Note: the PDK is modified. The flow below ran on ASAP7 with modified .lib files, in which the cells' delays, pin capacitances and power were randomly rescaled. The results are therefore not those of the original ASAP7. The other PDK files (.lef, .gds, wire RC) are unchanged.

`src/rtl/program_loader_pkg.sv`:
```
// Shared definitions for the instruction-memory program loader:
// loader state encoding and instruction word geometry.
package program_loader_pkg;

  typedef enum logic [1:0] {
    IDLE  = 2'd0,
    RECV  = 2'd1,
    WRITE = 2'd2,
    DONE  = 2'd3
  } state_t;

  localparam int WORD_BYTES = 4;

endpackage

```
`src/rtl/program_loader_word_assembler.sv`:
```
// Shifts stream bytes into a big-endian 32-bit word and strobes word_full
// on the byte that completes the word.
module program_loader_word_assembler
  import program_loader_pkg::*;
(
  input  logic        clk,
  input  logic        reset,
  input  logic        clear,
  input  logic        shift_en,
  input  logic [7:0]  byte_data,
  output logic [31:0] word,
  output logic        word_full
);

  logic [1:0]  cnt_q, cnt_d;
  logic [31:0] word_q, word_d;

  always_comb begin
    cnt_d  = cnt_q;
    word_d = word_q;
    if (clear) begin
      cnt_d  = 2'd0;
      word_d = 32'd0;
    end else if (shift_en) begin
      // First byte of a word ends up in the MSB after four shifts.
      word_d = {word_q[23:0], byte_data};
      cnt_d  = cnt_q + 2'd1;
    end
  end

  always_ff @(posedge clk or negedge reset) begin
    if (!reset) begin
      cnt_q  <= 2'd0;
      word_q <= 32'd0;
    end else begin
      cnt_q  <= cnt_d;
      word_q <= word_d;
    end
  end

  assign word      = word_q;
  assign word_full = shift_en && (cnt_q == 2'(WORD_BYTES - 1));

endmodule

```
`src/rtl/program_loader.sv`:
```
// Loads a byte stream into instruction memory as big-endian words while
// holding the core in reset; releases the core once the load completes.
module program_loader
  import program_loader_pkg::*;
#(
  parameter int ADDR_W = 9
) (
  input  logic              clk,
  input  logic              reset,
  input  logic              load_start,
  input  logic [ADDR_W:0]   load_len,
  input  logic              byte_valid,
  input  logic [7:0]        byte_data,
  output logic              byte_ready,
  output logic              im_we,
  output logic [ADDR_W-1:0] im_addr,
  output logic [31:0]       im_wdata,
  output logic              core_reset,
  output logic              core_le,
  output logic              done,
  output logic              err
);

  localparam logic [ADDR_W:0] MAX_LEN = {1'b1, {ADDR_W{1'b0}}};

  state_t            state_q, state_d;
  logic [ADDR_W:0]   len_q, len_d;
  logic [ADDR_W:0]   count_q, count_d;
  logic [ADDR_W-1:0] addr_q, addr_d;
  logic              done_q, done_d;
  logic              core_reset_q, core_reset_d;
  logic              core_le_q, core_le_d;
  logic              err_q, err_d;

  logic        xfer;
  logic        len_ok;
  logic        asm_clear;
  logic        word_full;
  logic [31:0] word;

  assign xfer   = byte_valid && (state_q == RECV);
  assign len_ok = (load_len != '0) && (load_len[1:0] == 2'b00) && (load_len <= MAX_LEN);

  program_loader_word_assembler u_word_assembler (
    .clk       (clk),
    .reset     (reset),
    .clear     (asm_clear),
    .shift_en  (xfer),
    .byte_data (byte_data),
    .word      (word),
    .word_full (word_full)
  );

  always_comb begin
    state_d      = state_q;
    len_d        = len_q;
    count_d      = count_q;
    addr_d       = addr_q;
    done_d       = done_q;
    core_reset_d = core_reset_q;
    core_le_d    = core_le_q;
    err_d        = err_q;
    asm_clear    = 1'b0;
    case (state_q)
      IDLE, DONE: begin
        if (load_start) begin
          if (!len_ok) begin
            // Rejected loads leave the core outputs exactly as they were.
            err_d   = 1'b1;
            state_d = IDLE;
          end else begin
            err_d        = 1'b0;
            done_d       = 1'b0;
            core_reset_d = 1'b1;
            core_le_d    = 1'b0;
            len_d        = load_len;
            count_d      = '0;
            addr_d       = '0;
            asm_clear    = 1'b1;
            state_d      = RECV;
          end
        end
      end
      RECV: begin
        if (xfer) begin
          count_d = count_q + (ADDR_W + 1)'(1);
          if (word_full) state_d = WRITE;
        end
      end
      WRITE: begin
        // A full-size load wraps the address to 0 here; nothing is written after it.
        addr_d = addr_q + ADDR_W'(WORD_BYTES);
        if (count_q == len_q) begin
          state_d      = DONE;
          done_d       = 1'b1;
          core_reset_d = 1'b0;
          core_le_d    = 1'b1;
        end else begin
          state_d = RECV;
        end
      end
      default: state_d = IDLE;
    endcase
  end

  always_ff @(posedge clk or negedge reset) begin
    if (!reset) begin
      state_q      <= IDLE;
      len_q        <= '0;
      count_q      <= '0;
      addr_q       <= '0;
      done_q       <= 1'b0;
      core_reset_q <= 1'b1;
      core_le_q    <= 1'b0;
      err_q        <= 1'b0;
    end else begin
      state_q      <= state_d;
      len_q        <= len_d;
      count_q      <= count_d;
      addr_q       <= addr_d;
      done_q       <= done_d;
      core_reset_q <= core_reset_d;
      core_le_q    <= core_le_d;
      err_q        <= err_d;
    end
  end

  assign byte_ready = (state_q == RECV);
  assign im_we      = (state_q == WRITE);
  assign im_addr    = addr_q;
  assign im_wdata   = word;
  assign core_reset = core_reset_q;
  assign core_le    = core_le_q;
  assign done       = done_q;
  assign err        = err_q;

endmodule

```
`config.mk`:
```
export PLATFORM = asap7
export DESIGN_NAME = program_loader
export DESIGN_NICKNAME = d
export VERILOG_FILES = /design/src/rtl/program_loader_pkg.sv /design/src/rtl/program_loader_word_assembler.sv /design/src/rtl/program_loader.sv
export SDC_FILE = /design/constraint.sdc
export NUM_CORES = 1
export LEC_CHECK = 0
export ABC_AREA = 0
export ABC_CLOCK_PERIOD_IN_PS = 1280
export BUFFER_PORTS_ARGS = -buffer_cell BUFx2_ASAP7_75t_R
export CAP_MARGIN = 10
export CORE_UTILIZATION = 40
export CORNER = WC
export CTS_CLUSTER_DIAMETER = 40
export DETAILED_ROUTE_END_ITERATION = 8
export MAX_ROUTING_LAYER = M5
export SLEW_MARGIN = 20
export SYNTH_ARGS = -nofsm -noshare
export SYNTH_HDL_FRONTEND = slang
export SYNTH_HIERARCHICAL = 1
export SYNTH_MINIMUM_KEEP_SIZE = 0
export SYNTH_SLANG_ARGS = --single-unit
export TNS_END_PERCENT = 1
export WC_NLDM_LIB_FILES = /design/modified/asap7sc7p5t_AO_RVT_SS_nldm_211120.lib /design/modified/asap7sc7p5t_INVBUF_RVT_SS_nldm_220122.lib /design/modified/asap7sc7p5t_OA_RVT_SS_nldm_211120.lib /design/modified/asap7sc7p5t_SIMPLE_RVT_SS_nldm_211120.lib /design/modified/asap7sc7p5t_SEQ_RVT_SS_nldm_220123.lib
```
`constraint.sdc`:
```
# times in ps, capacitances in fF
create_clock -name clk -period 1280 [get_ports clk]
set_clock_uncertainty 20 [all_clocks]
set_input_delay 384 -clock clk [delete_from_list [all_inputs] [get_ports clk]]
set_output_delay 384 -clock clk [all_outputs]
set_load 1 [all_outputs]
```
`asap7_excerpts/config.mk`:
```
# Excerpt of asap7/config.mk
# The design's config.mk overrides what is set with ?=.
export DONT_USE_CELLS          = *x1p*_ASAP7* *xp*_ASAP7*
export DONT_USE_CELLS          += SDF* ICG*
export IO_PLACER_H             ?= M4
export IO_PLACER_V             ?= M5
export MIN_ROUTING_LAYER       ?= M2
export MIN_CLK_ROUTING_LAYER   ?= M4
export MAX_ROUTING_LAYER       ?= M7
```
`asap7_excerpts/tech.lef`:
```
# Excerpt of asap7/lef/asap7_tech_1x_201209.lef
LAYER M2
  TYPE ROUTING ;
  DIRECTION HORIZONTAL ;
  WIDTH 0.018 ;
  PITCH 0.045 0.036 ;
END M2
LAYER M3
  TYPE ROUTING ;
  DIRECTION VERTICAL ;
  PITCH 0.036 ;
  WIDTH 0.018 ;
END M3
LAYER M4
  TYPE ROUTING ;
  DIRECTION HORIZONTAL ;
  PITCH 0.048 ;
  WIDTH 0.024 ;
END M4
LAYER M5
  TYPE ROUTING ;
  DIRECTION VERTICAL ;
  PITCH 0.048 ;
  WIDTH 0.024 ;
END M5
LAYER M6
  TYPE ROUTING ;
  DIRECTION HORIZONTAL ;
  PITCH 0.064 ;
  WIDTH 0.032 ;
END M6
LAYER M7
  TYPE ROUTING ;
  DIRECTION VERTICAL ;
  PITCH 0.064 ;
  WIDTH 0.032 ;
  TYPE ROUTING ;
  DIRECTION VERTICAL ;
END M7
# Excerpt of asap7/lef/asap7sc7p5t_28_R_1x_220121a.lef
SITE asap7sc7p5t
  CLASS CORE ;
  SIZE 0.054 BY 0.270 ;
END asap7sc7p5t
```
`asap7_excerpts/setRC.tcl`:
```
# Excerpt of asap7/setRC.tcl
# Resistance in kohm and capacitance in fF, per um of wire. Final timing uses extracted values instead.
set_layer_rc -layer M2 -resistance 4.62311E-02 -capacitance 1.84542E-01
set_layer_rc -layer M3 -resistance 3.63251E-02 -capacitance 1.53955E-01
set_layer_rc -layer M4 -resistance 2.03083E-02 -capacitance 1.89434E-01
set_layer_rc -layer M5 -resistance 1.93005E-02 -capacitance 1.71593E-01
set_layer_rc -layer M6 -resistance 1.18619E-02 -capacitance 1.76146E-01
set_layer_rc -layer M7 -resistance 1.25311E-02 -capacitance 1.47030E-01
set_wire_rc -signal -resistance 3.23151E-02 -capacitance 1.73323E-01
set_wire_rc -clock -resistance 5.13971E-02 -capacitance 1.44549E-01
```
`asap7_excerpts/modified/cells.lib`:
```
/* modified .lib: these are not the original PDK's values */
/* An excerpt, not the whole library; the values are the modified ones that the flow read. It holds,
   for a selection of cell families, the type with the most total area after synthesis of run 1.
   Some cells of the worst setup path after synthesis of run 1 are included. Delay tables are given
   for some arcs of that path, cut to the rows and columns near its slews and loads. Where several
   tables fit an arc's edges, the slowest sets its delay; tables that set no delay on this path are
   left out. The other tables are samples, cut to their first index points. All files have the units
   and conditions of the first. Everything else is left out. */
/* /design/modified/asap7sc7p5t_AO_RVT_SS_nldm_211120.lib (modified) */
library (asap7sc7p5t_AO_RVT_SS_nldm_211120) {
  delay_model : table_lookup;
  capacitive_load_unit (1,ff);
  leakage_power_unit : "1pW";
  time_unit : "1ps";
  voltage_unit : "1V";
  input_threshold_pct_fall : 50;
  input_threshold_pct_rise : 50;
  nom_voltage : 0.63;
  output_threshold_pct_fall : 50;
  output_threshold_pct_rise : 50;
  slew_lower_threshold_pct_fall : 10;
  slew_lower_threshold_pct_rise : 10;
  slew_upper_threshold_pct_fall : 90;
  slew_upper_threshold_pct_rise : 90;
  lu_table_template (delay_template_7x7_x1) {
    variable_1 : input_net_transition;
    variable_2 : total_output_net_capacitance;
  }
  cell (AO21x1_ASAP7_75t_R) {
    area : 0.08748;
    leakage_power () {
      value : 1850.86;
    }
    pin (Y) {
      direction : output;
      function : "(A1 * A2) + (B)";
      max_capacitance : 46.08;
      timing () {
        related_pin : "A1";
        timing_sense : positive_unate;
        timing_type : combinational;
        cell_rise (delay_template_7x7_x1) {
          index_1 ("5, 10");
          index_2 ("0.72, 1.44");
          values ( \
            "33.852, 41.0554", \
            "35.5843, 42.792" \
          );
        }
      }
    }
    pin (A1) {
      direction : input;
      capacitance : 0.421895;
    }
    pin (A2) {
      direction : input;
      capacitance : 0.433167;
    }
    pin (B) {
      direction : input;
      capacitance : 0.433896;
    }
  }
}
/* /design/modified/asap7sc7p5t_INVBUF_RVT_SS_nldm_220122.lib (modified) */
library (asap7sc7p5t_INVBUF_RVT_SS_nldm_211120) {
  lu_table_template (delay_template_7x7_x1) {
    variable_1 : input_net_transition;
    variable_2 : total_output_net_capacitance;
  }
  power_lut_template (power_template_7x7_x1) {
    variable_1 : input_transition_time;
    variable_2 : total_output_net_capacitance;
  }
  cell (BUFx12f_ASAP7_75t_R) {
    area : 0.26244;
    pin (Y) {
      direction : output;
      function : "A";
      max_capacitance : 368.64;
      timing () {
        related_pin : "A";
        timing_sense : positive_unate;
        timing_type : combinational;
        cell_fall (delay_template_7x7_x1) {
          index_1 ("10, 20, 40");
          index_2 ("5.76, 11.52");
          values ( \
            "35.1881, 39.9772", \
            "40.1018, 44.9053", \
            "49.5492, 54.4629" \
          );
        }
      }
    }
    pin (A) {
      direction : input;
      capacitance : 1.9147;
    }
  }
  cell (BUFx2_ASAP7_75t_R) {
    area : 0.0729;
    leakage_power () {
      value : 4469.58;
    }
    pin (Y) {
      direction : output;
      function : "A";
      max_capacitance : 92.16;
      timing () {
        related_pin : "A";
        timing_sense : positive_unate;
        timing_type : combinational;
        cell_fall (delay_template_7x7_x1) {
          index_1 ("10, 20, 40");
          index_2 ("1.44, 2.88, 5.76, 11.52");
          values ( \
            "40.4922, 46.8847, 57.8016, 77.779", \
            "45.4826, 51.8977, 62.7999, 82.8127", \
            "55.1851, 61.6108, 72.4697, 92.2749" \
          );
        }
      }
      internal_power () {
        related_pin : "A";
        rise_power (power_template_7x7_x1) {
          index_1 ("5, 10, 20");
          index_2 ("1.44, 2.88");
          values ( \
            "0.146519, 0.153193", \
            "0.144494, 0.150944", \
            "0.140037, 0.145503" \
          );
        }
      }
    }
    pin (A) {
      direction : input;
      capacitance : 0.44572;
    }
  }
  cell (INVx11_ASAP7_75t_R) {
    area : 0.18954;
    pin (Y) {
      direction : output;
      function : "!A";
      max_capacitance : 368.64;
      timing () {
        related_pin : "A";
        timing_sense : negative_unate;
        timing_type : combinational;
        cell_rise (delay_template_7x7_x1) {
          index_1 ("20, 40, 80");
          index_2 ("5.76, 11.52, 23.04");
          values ( \
            "22.0437, 28.7538, 40.2", \
            "28.8033, 38.0542, 52.2625", \
            "37.3305, 50.3675, 70.1561" \
          );
        }
      }
    }
    pin (A) {
      direction : input;
      capacitance : 4.69168;
    }
  }
  cell (INVx1_ASAP7_75t_R) {
    area : 0.04374;
    leakage_power () {
      value : 862.733;
    }
    pin (Y) {
      direction : output;
      function : "!A";
      max_capacitance : 46.08;
    }
    pin (A) {
      direction : input;
      capacitance : 0.463013;
    }
  }
  cell (INVx2_ASAP7_75t_R) {
    area : 0.05832;
    pin (Y) {
      direction : output;
      function : "!A";
      max_capacitance : 92.16;
      timing () {
        related_pin : "A";
        timing_sense : negative_unate;
        timing_type : combinational;
        cell_fall (delay_template_7x7_x1) {
          index_1 ("20, 40, 80");
          index_2 ("1.44, 2.88");
          values ( \
            "20.7772, 27.5453", \
            "28.0232, 37.4455", \
            "37.8292, 51.2187" \
          );
        }
      }
    }
    pin (A) {
      direction : input;
      capacitance : 0.887488;
    }
  }
}
/* /design/modified/asap7sc7p5t_OA_RVT_SS_nldm_211120.lib (modified) */
library (asap7sc7p5t_OA_RVT_SS_nldm_211120) {
  lu_table_template (delay_template_7x7_x1) {
    variable_1 : input_net_transition;
    variable_2 : total_output_net_capacitance;
  }
  power_lut_template (power_template_7x7_x1) {
    variable_1 : input_transition_time;
    variable_2 : total_output_net_capacitance;
  }
  cell (OA211x2_ASAP7_75t_R) {
    area : 0.11664;
    leakage_power () {
      value : 4871.04;
    }
    pin (Y) {
      direction : output;
      function : "(A1 * B * C) + (A2 * B * C)";
      max_capacitance : 92.16;
      timing () {
        related_pin : "A1";
        timing_sense : positive_unate;
        timing_type : combinational;
        cell_fall (delay_template_7x7_x1) {
          index_1 ("20, 40, 80");
          index_2 ("1.44, 2.88");
          values ( \
            "96.6183, 107.899", \
            "105.239, 116.529", \
            "122.037, 133.435" \
          );
        }
      }
      timing () {
        related_pin : "C";
        timing_sense : positive_unate;
        timing_type : combinational;
        when : "(A1 * A2 * B)";
        cell_fall (delay_template_7x7_x1) {
          index_1 ("20, 40, 80");
          index_2 ("1.44, 2.88");
          values ( \
            "111.473, 123.114", \
            "125.205, 136.78", \
            "153.061, 164.49" \
          );
        }
      }
      internal_power () {
        related_pin : "C";
        when : "(!A1 * A2 * B)";
        rise_power (power_template_7x7_x1) {
          index_1 ("5, 10");
          index_2 ("1.44, 2.88");
          values ( \
            "0.145646, 0.149463", \
            "0.144961, 0.148789" \
          );
        }
      }
    }
    pin (A1) {
      direction : input;
      capacitance : 0.461568;
    }
    pin (A2) {
      direction : input;
      capacitance : 0.491031;
    }
    pin (B) {
      direction : input;
      capacitance : 0.372241;
    }
    pin (C) {
      direction : input;
      capacitance : 0.382659;
    }
  }
}
/* /design/modified/asap7sc7p5t_SIMPLE_RVT_SS_nldm_211120.lib (modified) */
library (asap7sc7p5t_SIMPLE_RVT_SS_nldm_211120) {
  lu_table_template (delay_template_7x7_x1) {
    variable_1 : input_net_transition;
    variable_2 : total_output_net_capacitance;
  }
  cell (AND3x1_ASAP7_75t_R) {
    area : 0.08748;
    leakage_power () {
      value : 3799.66;
    }
    pin (Y) {
      direction : output;
      function : "(A * B * C)";
      max_capacitance : 46.08;
      timing () {
        related_pin : "A";
        timing_sense : positive_unate;
        timing_type : combinational;
        cell_rise (delay_template_7x7_x1) {
          index_1 ("5, 10");
          index_2 ("0.72, 1.44");
          values ( \
            "41.101, 48.5779", \
            "42.6524, 50.0852" \
          );
        }
      }
    }
    pin (A) {
      direction : input;
      capacitance : 0.587075;
    }
    pin (B) {
      direction : input;
      capacitance : 0.546912;
    }
    pin (C) {
      direction : input;
      capacitance : 0.546067;
    }
  }
  cell (MAJx2_ASAP7_75t_R) {
    area : 0.13122;
    leakage_power () {
      value : 5569.65;
    }
    pin (Y) {
      direction : output;
      function : "(A * B) + (A * C) + (B * C)";
      max_capacitance : 92.16;
      timing () {
        related_pin : "A";
        timing_sense : positive_unate;
        timing_type : combinational;
        cell_rise (delay_template_7x7_x1) {
          index_1 ("5, 10, 20");
          index_2 ("1.44, 2.88, 5.76");
          values ( \
            "44.7111, 53.0153, 67.3957", \
            "46.8619, 55.143, 69.5409", \
            "51.3698, 59.6327, 74.0033" \
          );
        }
      }
    }
    pin (A) {
      direction : input;
      capacitance : 0.583674;
    }
    pin (B) {
      direction : input;
      capacitance : 1.09854;
    }
    pin (C) {
      direction : input;
      capacitance : 0.926752;
    }
  }
  cell (NAND2x1_ASAP7_75t_R) {
    area : 0.08748;
    leakage_power () {
      value : 1417.66;
    }
    pin (Y) {
      direction : output;
      function : "(!A) + (!B)";
      max_capacitance : 46.08;
      timing () {
        related_pin : "A";
        timing_sense : negative_unate;
        timing_type : combinational;
        cell_rise (delay_template_7x7_x1) {
          index_1 ("5, 10, 20");
          index_2 ("0.72, 1.44, 2.88");
          values ( \
            "16.4549, 21.6725, 31.8878", \
            "18.2623, 23.5247, 33.7825", \
            "22.1512, 27.3817, 37.6398" \
          );
        }
      }
    }
    pin (A) {
      direction : input;
      capacitance : 0.906401;
    }
    pin (B) {
      direction : input;
      capacitance : 0.905955;
    }
  }
  cell (NOR2x1_ASAP7_75t_R) {
    area : 0.08748;
    leakage_power () {
      value : 2989.09;
    }
    pin (Y) {
      direction : output;
      function : "(!A * !B)";
      max_capacitance : 46.08;
      timing () {
        related_pin : "A";
        timing_sense : negative_unate;
        timing_type : combinational;
        cell_rise (delay_template_7x7_x1) {
          index_1 ("5, 10");
          index_2 ("0.72, 1.44");
          values ( \
            "15.3392, 20.4543", \
            "17.1345, 22.2875" \
          );
        }
      }
    }
    pin (A) {
      direction : input;
      capacitance : 0.987215;
    }
    pin (B) {
      direction : input;
      capacitance : 1.00344;
    }
  }
  cell (OR3x1_ASAP7_75t_R) {
    area : 0.08748;
    leakage_power () {
      value : 1610.33;
    }
    pin (Y) {
      direction : output;
      function : "(A) + (B) + (C)";
      max_capacitance : 46.08;
    }
    pin (A) {
      direction : input;
      capacitance : 0.439343;
    }
    pin (B) {
      direction : input;
      capacitance : 0.408722;
    }
    pin (C) {
      direction : input;
      capacitance : 0.409139;
    }
  }
  cell (OR4x1_ASAP7_75t_R) {
    area : 0.10206;
    pin (Y) {
      direction : output;
      function : "(A) + (B) + (C) + (D)";
      max_capacitance : 46.08;
      timing () {
        related_pin : "D";
        timing_sense : positive_unate;
        timing_type : combinational;
        cell_fall (delay_template_7x7_x1) {
          index_1 ("5, 10");
          index_2 ("0.72, 1.44, 2.88");
          values ( \
            "79.6349, 88.4496, 102.636", \
            "81.0741, 89.9077, 104.045" \
          );
        }
      }
    }
    pin (A) {
      direction : input;
      capacitance : 0.44319;
    }
    pin (B) {
      direction : input;
      capacitance : 0.407904;
    }
    pin (C) {
      direction : input;
      capacitance : 0.404682;
    }
    pin (D) {
      direction : input;
      capacitance : 0.419957;
    }
  }
  cell (TIEHIx1_ASAP7_75t_R) {
    area : 0.04374;
    leakage_power () {
      value : 1.68149;
    }
    pin (H) {
      direction : output;
      function : "1";
    }
  }
  cell (XNOR2x2_ASAP7_75t_R) {
    area : 0.16038;
    leakage_power () {
      value : 7445.51;
    }
    pin (Y) {
      direction : output;
      function : "(A * B) + (!A * !B)";
      max_capacitance : 92.16;
      timing () {
        related_pin : "A";
        timing_sense : positive_unate;
        timing_type : combinational;
        when : "B";
        cell_rise (delay_template_7x7_x1) {
          index_1 ("5, 10");
          index_2 ("1.44, 2.88");
          values ( \
            "58.9734, 69.857", \
            "61.4208, 72.3082" \
          );
        }
      }
    }
    pin (A) {
      direction : input;
      capacitance : 0.739797;
    }
    pin (B) {
      direction : input;
      capacitance : 0.704209;
    }
  }
}
/* /design/modified/asap7sc7p5t_SEQ_RVT_SS_nldm_220123.lib (modified) */
library (asap7sc7p5t_SEQ_RVT_SS_nldm_220123) {
  lu_table_template (delay_template_7x7) {
    variable_1 : input_net_transition;
    variable_2 : total_output_net_capacitance;
  }
  power_lut_template (passive_power_template_7x1) {
    variable_1 : input_transition_time;
  }
  cell (DFFASRHQNx1_ASAP7_75t_R) {
    area : 0.37908;
    leakage_power () {
      value : 7368.08;
    }
    pin (QN) {
      direction : output;
      function : "IQN";
      max_capacitance : 46.08;
      timing () {
        related_pin : "CLK";
        timing_sense : non_unate;
        timing_type : rising_edge;
        cell_rise (delay_template_7x7) {
          index_1 ("5, 10, 20");
          index_2 ("0.72, 1.44");
          values ( \
            "98.7885, 109.44", \
            "101.202, 111.872", \
            "106.073, 116.753" \
          );
        }
      }
    }
    pin (CLK) {
      direction : input;
      capacitance : 0.299448;
      internal_power () {
        when : "(!D * !RESETN * !SETN * !QN)";
        rise_power (passive_power_template_7x1) {
          index_1 ("5, 10");
          values ( \
            "0.229249, 0.227552" \
          );
        }
      }
    }
    pin (D) {
      direction : input;
      capacitance : 0.36419;
    }
    pin (RESETN) {
      direction : input;
      capacitance : 0.485777;
    }
    pin (SETN) {
      direction : input;
      capacitance : 0.708223;
    }
    ff (IQN,IQNN) {
      clear : "!SETN";
      clocked_on : "CLK";
      next_state : "!D";
      preset : "!RESETN";
    }
  }
}
```
(results with the modified .lib)
# Use of the excerpt's cells after synthesis of run 1
[synth_cell_usage] lib_cell="DFFASRHQNx1" n=66 total_area_um2=25.019
[synth_cell_usage] lib_cell="BUFx2" n=59 total_area_um2=4.301
[synth_cell_usage] lib_cell="OA211x2" n=35 total_area_um2=4.082
[synth_cell_usage] lib_cell="NAND2x1" n=35 total_area_um2=3.062
[synth_cell_usage] lib_cell="INVx1" n=63 total_area_um2=2.756
[synth_cell_usage] lib_cell="AO21x1" n=27 total_area_um2=2.362
[synth_cell_usage] lib_cell="XNOR2x2" n=9 total_area_um2=1.443
[synth_cell_usage] lib_cell="BUFx12f" n=5 total_area_um2=1.312
[synth_cell_usage] lib_cell="AND3x1" n=13 total_area_um2=1.137
[synth_cell_usage] lib_cell="NOR2x1" n=10 total_area_um2=0.875
[synth_cell_usage] lib_cell="OR3x1" n=10 total_area_um2=0.875
[synth_cell_usage] lib_cell="OR4x1" n=6 total_area_um2=0.612
[synth_cell_usage] lib_cell="INVx11" n=2 total_area_um2=0.379
[synth_cell_usage] lib_cell="MAJx2" n=1 total_area_um2=0.131
[synth_cell_usage] lib_cell="TIEHIx1" n=2 total_area_um2=0.087
[synth_cell_usage] lib_cell="INVx2" n=1 total_area_um2=0.058
[synth_cell_usage] lib_cell="types not in the excerpt (17)" n=68 total_area_um2=7.523
[synth_cell_usage] lib_cell="all cells" n=412 total_area_um2=56.016

# Cell delays on the worst setup path before layout of run 1
# No wires, ideal clock.
[synth_path_start] path_type="input -> register" port_arrival_ps=384.0
[synth_path_arcs] lib_cell="OR4x1" arc="D->Y" edge_in_out="fall->fall" input_slew_ps=0.0 fanout=2 load_cap_fF=0.98 cell_delay_ps=81.4 out_arrival_ps=465.4
[synth_path_arcs] lib_cell="OA211x2" arc="A1->Y" edge_in_out="fall->fall" input_slew_ps=35.3 fanout=1 load_cap_fF=0.44 cell_delay_ps=95.4 out_arrival_ps=560.8
[synth_path_arcs] lib_cell="OR4x1" arc="A->Y" edge_in_out="fall->fall" input_slew_ps=37.9 fanout=1 load_cap_fF=0.98 cell_delay_ps=82.6 out_arrival_ps=643.5
[synth_path_arcs] lib_cell="BUFx6f" arc="A->Y" edge_in_out="fall->fall" input_slew_ps=35.3 fanout=8 load_cap_fF=3.45 cell_delay_ps=48.0 out_arrival_ps=691.4
[synth_path_arcs] lib_cell="OR2x2" arc="B->Y" edge_in_out="fall->fall" input_slew_ps=19.0 fanout=1 load_cap_fF=1.91 cell_delay_ps=56.3 out_arrival_ps=747.7
[synth_path_arcs] lib_cell="BUFx12f" arc="A->Y" edge_in_out="fall->fall" input_slew_ps=27.9 fanout=8 load_cap_fF=8.48 cell_delay_ps=46.1 out_arrival_ps=793.9
[synth_path_arcs] lib_cell="INVx11" arc="A->Y" edge_in_out="fall->rise" input_slew_ps=21.4 fanout=7 load_cap_fF=5.65 cell_delay_ps=22.4 out_arrival_ps=816.3
[synth_path_arcs] lib_cell="INVx2" arc="A->Y" edge_in_out="rise->fall" input_slew_ps=23.9 fanout=7 load_cap_fF=2.84 cell_delay_ps=29.3 out_arrival_ps=845.5
[synth_path_arcs] lib_cell="BUFx2" arc="A->Y" edge_in_out="fall->fall" input_slew_ps=31.3 fanout=10 load_cap_fF=4.06 cell_delay_ps=61.8 out_arrival_ps=907.4
[synth_path_arcs] lib_cell="OA211x2" arc="C->Y" edge_in_out="fall->fall" input_slew_ps=38.1 fanout=1 load_cap_fF=0.45 cell_delay_ps=115.9 out_arrival_ps=1023.3
[synth_path_arcs] lib_cell="BUFx2" arc="A->Y" edge_in_out="fall->fall" input_slew_ps=35.9 fanout=1 load_cap_fF=0.36 cell_delay_ps=48.4 out_arrival_ps=1071.7
[synth_path_end] t_arrival_ps=1071.7 required_ps=1244.1 setup_slack_ps=172.4

(results with the modified .lib)
==> impl_metrics.toml, run 1 <==
[synthesis]
yosys_warnings = 33
yosysSeqAreaShare_pct = 44.7
synth_cells = 412
syn_area_per_cell_um2 = 0.136
ys_types = 33
ys_seq_elements = 66
synth_area_leader_cell = "DFFASRHQNx1"
syn_area_um2 = 56.0
ys_top_cells_by_area = "DFFASRHQNx1 45%, BUFx2 7.7%, OA211x2 7.3%"
synth_top_area_share_pct = 44.7

[clocking]
ctsResizeCount = 0
cts_setup_buffers = 0
cts_num_sinks = 66
clkTransAtPathRegs_ps = 40
tritoncts = "built"
clock_latency_ps = 126
clockBufferDepth = 2
cts_buffers = 9
htree_levels = 3
hold_buffers = 0
cts-root-buf = "BUFx4"

[global_route]
grt_max_degree = 57
track_usage_pct = 8.61
grt_pass1_wl_mm = 1.64
grt_pass1_vias = 3528
overflow = 0

[layout]
n_fill_cell = 751
finalNonFillerCells = 579
mostFrequentLayoutCells = "66 x DFFASRHQNx1, 66 x TIEHIx1, 65 x BUFx2"
num-nets-final = 510
area_growth_pct = 11.0
final-seq-area_um2 = 25.0
drive_gt1_share_pct = 32.5
antenna-diode-count = 0
multi_input_area_um2 = 21.0

[floorplan]
core_um2 = 137
placementRows = 43
io_pins = 69
start_util_pct = 41.0
die_width_um = 13.8
die-area_um2 = 191
die_h_um = 13.8

[placed_design]
dp_hpwl_um = 722
place_congestion = 0.587
io_buffers = 66
dp.cells = 559

[drt]
detail-route-antenna-nets = 0
wirelength_um = 978
m3_length_um = 466
wl_per_cell_um = 1.69
drcViolationCount = 0
viasPerCell = 6.20
drt-m2-wl_um = 413
wl_m4_um = 75
drt_iter0_drc = 83
drtPass1Iterations = 4
vias = 3587

[setup_path]
cp.required_ps = 876
critPathKind = "reg -> out"
arrival_ps = 693
critPathLaunchType = "flop"
rrSetupSlack_ps = 245
critPathCaptureType = "primary output"
critPathMaxFanout = 8

[sta]
finalCriticalPeriod_ps = 1097
period_share_pct = 85.7
worst_slew_pin_slew_ps = 226
drv_slew = 0
finalSetupViolCount = 0
finalHoldViolCount = 0
timing.fmax_mhz = 911
tns_ps = 0
grt_setup_unrepaired = "no"
max_slew_margin_pct = 29.5

[job]
drv_cap = 0

[worst_hold_path]
holdCritPathClass = "reg -> reg"

[pwr]
leakage_nw = 1070
peakVddDrop_v = 0.00116
powerDensity_nw_per_um2 = 3960

[status]
status = "finished, final reports clean"
-- cell usage after synthesis (all sizes together) --
cell type / instances
TIEHI: 2
OA211: 35
XNOR2: 10
AO21: 27
NOR2: 10
AOI22: 1
MAJ: 1
AO32: 2
DFFASRHQN: 66
OR3: 10
OA21: 11
AND4: 9
OAI21: 10
INV: 66
AND5: 3
AND2: 8
NAND2: 35
BUF: 73
AOI21: 3
NOR3: 1
AND3: 13
OR2: 4
OR4: 6
AO221: 4
AOI211: 1
TIELO: 1
-- power breakdown --
part	leakage (nW)	internal [mW]	switching [mW]
Sequential	291	0.0810	0.0167
Combinational	726	0.0740	0.0447
Clock	49.2	0.0144	0.0141
Total	1070	0.169	0.0756
-- per-stage QoR --
stage	instance area (um^2)	total power, mW	hold slack, ps	setup WS, ps	utilization, %
global route	62.2	0.257	101	145	45.5
CTS	61.3	0.247	95.0	167	44.9
global placement	59.9	0.217	95.7	103	43.8
floorplan	58.9	0.220	85.3	172	-
detailed placement	59.9	0.219	94.7	88.3	43.8
finish	62.2	0.246	95.4	183	45.5
-- final timing paths --
check                           startpoint                         to  cells past startpoint
max in group asynchronous            reset                   len_q[0]                      3
worst min register to register    len_q[1]                   len_q[1]                      1
min in group asynchronous            reset                 count_q[3]                      1
worst min-delay path              len_q[1]                   len_q[1]                      1
worst max-delay path            state_q[0]                 byte_ready                      4
worst max register to register  state_q[1]  u_word_assembler/word[13]                      8
-- registers in the layout, indices dropped and copies added (netlist names) --
name and count:
len_q 10, err 1, u_word_assembler/word 32, im_addr 7, count_q 10, core_reset 1, u_word_assembler/cnt_q 2, state_q 2
core_le 1
-- worst max-delay path: stages (launching register included) --
cell and delay (ps):
DFFASRHQNx1 182, INVx1 131, NAND2x1 83, INVx1 93, BUFx2 76
-- per-layer routing --
layer / share of wire, % / track usage [%] / vias to the layer above
M1: - / - / 1386
M2: 42 / 15.0 / 1988
M3: 48 / 12.9 / 168
M4: 7.7 / 2.68 / 45
M5: 2.4 / 1.79 / 0
M6: 0 / - / 0
M7: 0 / - / -
-- kinds of logic (layout without fill, tap and decap cells) --
kind of cell / count (synthesis) / after routing / share of synthesized area (%)
and+or+nand+nor: 99 / 99 / 16.1
AOI/OAI and AO/OA: 94 / 94 / 18.2
xor gates and xnor gates: 10 / 10 / 2.89
other: 3 / 68 / 0.234
buffers and inverters: 139 / 155 / 17.6
DFF: 66 / 66 / 44.7
adders and majority gates: 1 / 1 / 0.234
-- final cells by class --
class	instances	area share, %
clock buffer	11	1.76
clock inverter	5	0.633
inverter	66	5.14
multi-input combinational	204	33.8
sequential	66	40.3
tap	86	4.03
tie	68	4.79
timing repair buffer	73	9.59
Power figures use the tool's default switching activity.
==> inputs of run 2 (changes only) <==
--- a/config.mk
+++ b/config.mk
@@ -13,12 +13,11 @@
 export CORNER = WC
 export CTS_CLUSTER_DIAMETER = 40
 export DETAILED_ROUTE_END_ITERATION = 8
+export GPL_ROUTABILITY_DRIVEN = 1
 export MAX_ROUTING_LAYER = M5
 export SLEW_MARGIN = 20
 export SYNTH_ARGS = -nofsm -noshare
 export SYNTH_HDL_FRONTEND = slang
-export SYNTH_HIERARCHICAL = 1
-export SYNTH_MINIMUM_KEEP_SIZE = 0
 export SYNTH_SLANG_ARGS = --single-unit
 export TNS_END_PERCENT = 1
 export WC_NLDM_LIB_FILES = /design/modified/asap7sc7p5t_AO_RVT_SS_nldm_211120.lib /design/modified/asap7sc7p5t_INVBUF_RVT_SS_nldm_220122.lib /design/modified/asap7sc7p5t_OA_RVT_SS_nldm_211120.lib /design/modified/asap7sc7p5t_SIMPLE_RVT_SS_nldm_211120.lib /design/modified/asap7sc7p5t_SEQ_RVT_SS_nldm_220123.lib
(results with the modified .lib)
==> run 2 against run 1 <==
  * Sequential cell count is the same
  * Worst hold slack lost 0.17 ps
  * Clock power is 7% lower
  * Critical endpoint is now im_we
  * Non-clock buffer count is the same
  * Synthesized area decreased by 4.2%
  * Highest routed layer unchanged
  * Sequential share of layout area up 1.2 points
  * Final cell count is 2.9% lower
==> impl_metrics.toml, run 2 <==
[clocking]
hold_buffers = 0
ctsResizeCount = 0
cts_buffers = 9
clkTransAtPathRegs_ps = 37
clockBufferDepth = 2
cts-root-buf = "BUFx4"
tritoncts = "built"
cts_setup_buffers = 0
clock_latency_ps = 123
cts_num_sinks = 66
htree_levels = 3

[floorplan]
die_width_um = 13.6
start_util_pct = 41.1
placementRows = 42
die-area_um2 = 184
die_h_um = 13.6
io_pins = 69
core_um2 = 130

[global_route]
overflow = 0
track_usage_pct = 8.55
grt_max_degree = 47
grt_pass1_vias = 3283
grt_pass1_wl_mm = 1.53

[pwr]
powerDensity_nw_per_um2 = 4000
power_mw = 0.242
switchingPower_mw = 0.0715
peakVddDrop_v = 0.000899
p_int_mw = 0.169
p_clk_share_pct = 11.0
leakage_nw = 1010
power_frac_comb_pct = 46.4
netSwitchingFraction_pct = 29.6
seq_power_share_pct = 42.6

[layout]
antenna-diode-count = 0
fin_util_pct = 46.3
area_growth_pct = 12.5
finalNonFillerCells = 562
drive_gt1_share_pct = 33.3
final_area_um2 = 60.3
largest_reg_flops = 32
final-seq-area_um2 = 25.0
multi_input_area_um2 = 19.9
num-nets-final = 496
final_common_cell = "BUFx2"
n_fill_cell = 674
mostFrequentLayoutCells = "67 x BUFx2, 66 x DFFASRHQNx1, 66 x TIEHIx1"

[setup_path]
cp.required_ps = 876
critPathCaptureType = "primary output"
critPathLaunchType = "flop"
arrival_ps = 615
critPathMaxFanout = 8
critPathKind = "reg -> out"
rrSetupSlack_ps = 567

[drt]
wirelength_um = 943
vias = 3471
drcViolationCount = 0
wl_per_cell_um = 1.68
drt_iter0_drc = 125
detail-route-antenna-nets = 0
drtPass1Iterations = 3
viasPerCell = 6.18

[synthesis]
syn_area_per_cell_um2 = 0.135
ys_seq_elements = 66
synth_commonest_cells = "66 x DFFASRHQNx1, 64 x INVx1, 62 x BUFx2"
syn_area_um2 = 53.6
ys.flop_type = "DFFASRHQNx1"
synth_cells = 398
ys_types = 35
async_flop_share_pct = 100
synth_area_leader_cell = "DFFASRHQNx1"
post-synth-top-count-cell = "DFFASRHQNx1"
yosysSeqAreaShare_pct = 46.6
ys_top_cells_by_area = "DFFASRHQNx1 47%, BUFx2 8.4%, OA211x2 7.6%"
synth_top_area_share_pct = 46.6
yosys_warnings = 1

[sta]
fin_ws_ps = 261
hold_slack_ps = 95.2
timing.fmax_mhz = 981
tns_ps = 0
max_slew_margin_pct = 33.5
grt_setup_unrepaired = "no"
finalSetupViolCount = 0
worst_slew_pin_slew_ps = 213
period_share_pct = 79.6
finalHoldViolCount = 0
finalCriticalPeriod_ps = 1019
drv_slew = 0

[placed_design]
io_buffers = 66
pre_cts_ws_ps = 351
place_congestion = 0.593
dp_hpwl_um = 659
dp.cells = 545
dpl_cell_area_um2 = 58.6

[job]
drv_cap = 0

[status]
status = "finished, final reports clean"

[worst_hold_path]
holdCritPathClass = "reg -> reg"
[run 2: cell types whose count changed after synthesis, moves of 3 or more]
cell / before / now
BUFx3: 4 / 9
NOR2x1: 10 / 3
OAI21x1: 10 / 6
BUFx2: 59 / 62
AO32x1: 2 / 9
AND2x2: 8 / 5
AO21x1: 27 / 15
BUFx12f: 5 / 0
NAND2x1: 35 / 42
[run 2: cell type report]
type | instances | share of cell area (%)
inverters | 66 | 4.86
well taps | 84 | 4.06
clock inverters | 2 | 0.217
repair buffers | 73 | 9.45
multi-input cells | 190 | 33.0
clock buffers | 13 | 2.05
tie cells | 68 | 4.93
flip-flops and latches | 66 | 41.5
[run 2: worst max-delay path, stage by stage (launching register included)]
cell	delay, ps
DFFASRHQNx1	188
INVx3	82
NAND2x1	79
INVx2	71
BUFx2	70
[run 2: worst paths after layout]
kind                                              to  depth (start not counted)       start
max                                            im_we                          4  state_q[1]
max in group asynchronous  u_word_assembler.word[14]                          2       reset
min                                       core_reset                          1  core_reset
max reg2reg                               state_q[1]                          6  state_q[1]
min reg2reg                               core_reset                          1  core_reset
min in group asynchronous                 im_addr[8]                          1       reset
[run 2: kinds of logic after synthesis]
kind of cell / count (synthesis) / share of synthesized area (%)
simple gates: 96 / 16.4
buf+inv: 140 / 16.1
fa+ha+maj: 1 / 0.245
compound gates: 82 / 17.1
xor+xnor: 11 / 3.32
other cells: 2 / 0.163
flops: 66 / 46.6
[run 2: power by group through the flow]
stage	logic [mW]	clock network [mW]	registers (mW)
2_1_floorplan	0.113	0	0.0989
3_3_place_gp	0.111	0	0.104
3_5_place_dp	0.112	0	0.104
4_1_cts	0.112	0.0274	0.103
5_1_grt	0.119	0.0291	0.105
6_report	0.112	0.0266	0.103
[run 2: layer usage]
layer  share of wire [%]  wire [um]  GRT usage, %  vias up
M6                     0          0             -        0
M7                     0          0             -        -
M2                    42        400          15.7     1920
M5                   4.3         41          3.03        0
M3                    45        421          11.5      170
M4                   8.4         79          2.40       39
M1                     -          -             -     1342
==> inputs of run 3 (changes only) <==
--- a/config.mk
+++ b/config.mk
@@ -6,7 +6,7 @@
 export NUM_CORES = 1
 export LEC_CHECK = 0
 export ABC_AREA = 0
-export ABC_CLOCK_PERIOD_IN_PS = 1280
+export ABC_CLOCK_PERIOD_IN_PS = 825
 export BUFFER_PORTS_ARGS = -buffer_cell BUFx2_ASAP7_75t_R
 export CAP_MARGIN = 10
 export CORE_UTILIZATION = 40
==> constraint.sdc (replaced) <==
# times in ps, capacitances in fF
create_clock -name clk -period 825 [get_ports clk]
set_clock_uncertainty 20 [all_clocks]
set_input_delay 247.5 -clock clk [delete_from_list [all_inputs] [get_ports clk]]
set_output_delay 247.5 -clock clk [all_outputs]
set_load 1 [all_outputs]
(results with the modified .lib)
==> run 3 against run 2 <==
  * Sequential share of layout area fell by 0.12 points
  * Final cell count rose by 0.53%
  * Largest cell class unchanged
  * Count of clock-buffer cells in the layout fell by 2
  * Die area did not move
  * Via count rose by 3.6%
==> impl_metrics.toml, run 3 (same netlist as run 2, synthesis figures left out) <==
[job]
drv_cap = 0

[sta]
finalSetupViolCount = 0
drv_slew = 0
period_share_pct = 93.3
tns_ps = 0
finalHoldViolCount = 0
finalCriticalPeriod_ps = 770
timing.fmax_mhz = 1300
worst_slew_pin_slew_ps = 200
max_slew_margin_pct = 37.6
grt_setup_unrepaired = "no"

[floorplan]
die_h_um = 13.6
core_um2 = 130
placementRows = 42
start_util_pct = 41.1
die-area_um2 = 184
die_width_um = 13.6
io_pins = 69

[drt]
drtPass1Iterations = 4
wl_per_cell_um = 1.76
vias = 3596
viasPerCell = 6.36
wirelength_um = 995
detail-route-antenna-nets = 0
drcViolationCount = 0
drt_iter0_drc = 79

[clocking]
cts-root-buf = "BUFx4"
htree_levels = 3
clock_latency_ps = 124
ctsResizeCount = 0
clkTransAtPathRegs_ps = 38
cts_num_sinks = 66
clockBufferDepth = 2
tritoncts = "built"
cts_buffers = 9

[placed_design]
dpl_cell_area_um2 = 59.0
io_buffers = 66
dp.cells = 549
dp_hpwl_um = 691
place_congestion = 0.575

[layout]
finalNonFillerCells = 565
antenna-diode-count = 0
final_area_um2 = 60.5
mostFrequentLayoutCells = "66 x BUFx2, 66 x DFFASRHQNx1, 66 x TIEHIx1"
num-nets-final = 500
fin_util_pct = 46.4
area_growth_pct = 12.8
largest_reg_flops = 32
drive_gt1_share_pct = 33.7

[worst_hold_path]
holdCritPathClass = "reg -> reg"

[setup_path]
critPathMaxFanout = 8
crit_slowest_cell = "DFFASRHQNx1"
max_stage_delay_ps = 130
path_buf_inv = 3
critPathLaunchType = "flop"
cp.required_ps = 558
critPathKind = "reg -> out"
critPathCaptureType = "primary output"
arrival_ps = 502
crit_family = "buffers and inverters"
worstPathCellList = "INVx3, NAND2x1, INVx2, BUFx2"

[pwr]
powerDensity_nw_per_um2 = 6190
peakVddDrop_v = 0.00141
leakage_nw = 1000
power_mw = 0.375

[global_route]
track_usage_pct = 9.06
overflow = 0
grt_pass1_vias = 3352
grt_max_degree = 44
grt_pass1_wl_mm = 1.61

[status]
status = "finished, final reports clean"
run 3: final cells by class:
| type | count | area [um^2] |
|---|---|---|
| clock inverter | 3 | 0.204 |
| clock buffer | 11 | 1.08 |
| inverter | 66 | 2.93 |
| tie | 68 | 2.97 |
| sequential | 66 | 25.0 |
| tap | 84 | 2.45 |
| timing repair buffer | 77 | 5.96 |
| multi-input combinational | 190 | 19.9 |
| fill | 732 | 69.9 |
run 3: worst paths after layout:
check	slack, ps	depth (start not counted)	startpoint	end
max	55	4	state_q[1]	im_we
min	92	1	core_reset	core_reset
max reg2reg	153	5	count_q[0]	count_q[9]
min reg2reg	92	1	core_reset	core_reset
max in group asynchronous	472	2	reset	u_word_assembler.word[31]
min in group asynchronous	121	1	reset	u_word_assembler.word[30]
run 3: power by group:
group          total (mW)  leakage [nW]  internal (mW)  switching, mW
Clock              0.0398          44.2         0.0202         0.0196
Combinational       0.178           660          0.111         0.0662
Sequential          0.157           298          0.130         0.0265
run 3: through the flow:
step / hold WS (ps) / worst slack (ps)
6_report: 92.3 / 55.3
5_1_grt: 97.9 / 21.3
4_1_cts: 94.6 / 42.2
3_5_place_dp: 94.5 / 29.1
3_3_place_gp: 93.7 / 42.0
2_1_floorplan: 87.2 / 66.2
run 3: timing repair:
item | 4_1_cts | 5_1_grt
endpoints found under the setup margin | 2 | 0
endpoints found under the hold margin | 0 | 0
hold buffers | 0 | 0
setup buffers | 2 | 0
run 3: metal layers:
layer  part of all wire [%]  track usage [%]  wire length, um  up-vias
M1                        -                -                -     1348
M4                      8.5             3.27               85       41
M5                      3.0             2.32               30        0
M2                       41             15.7              410     2025
M3                       47             13.0              469      182
M7                        0                -                0        -
M6                        0                -                0        0
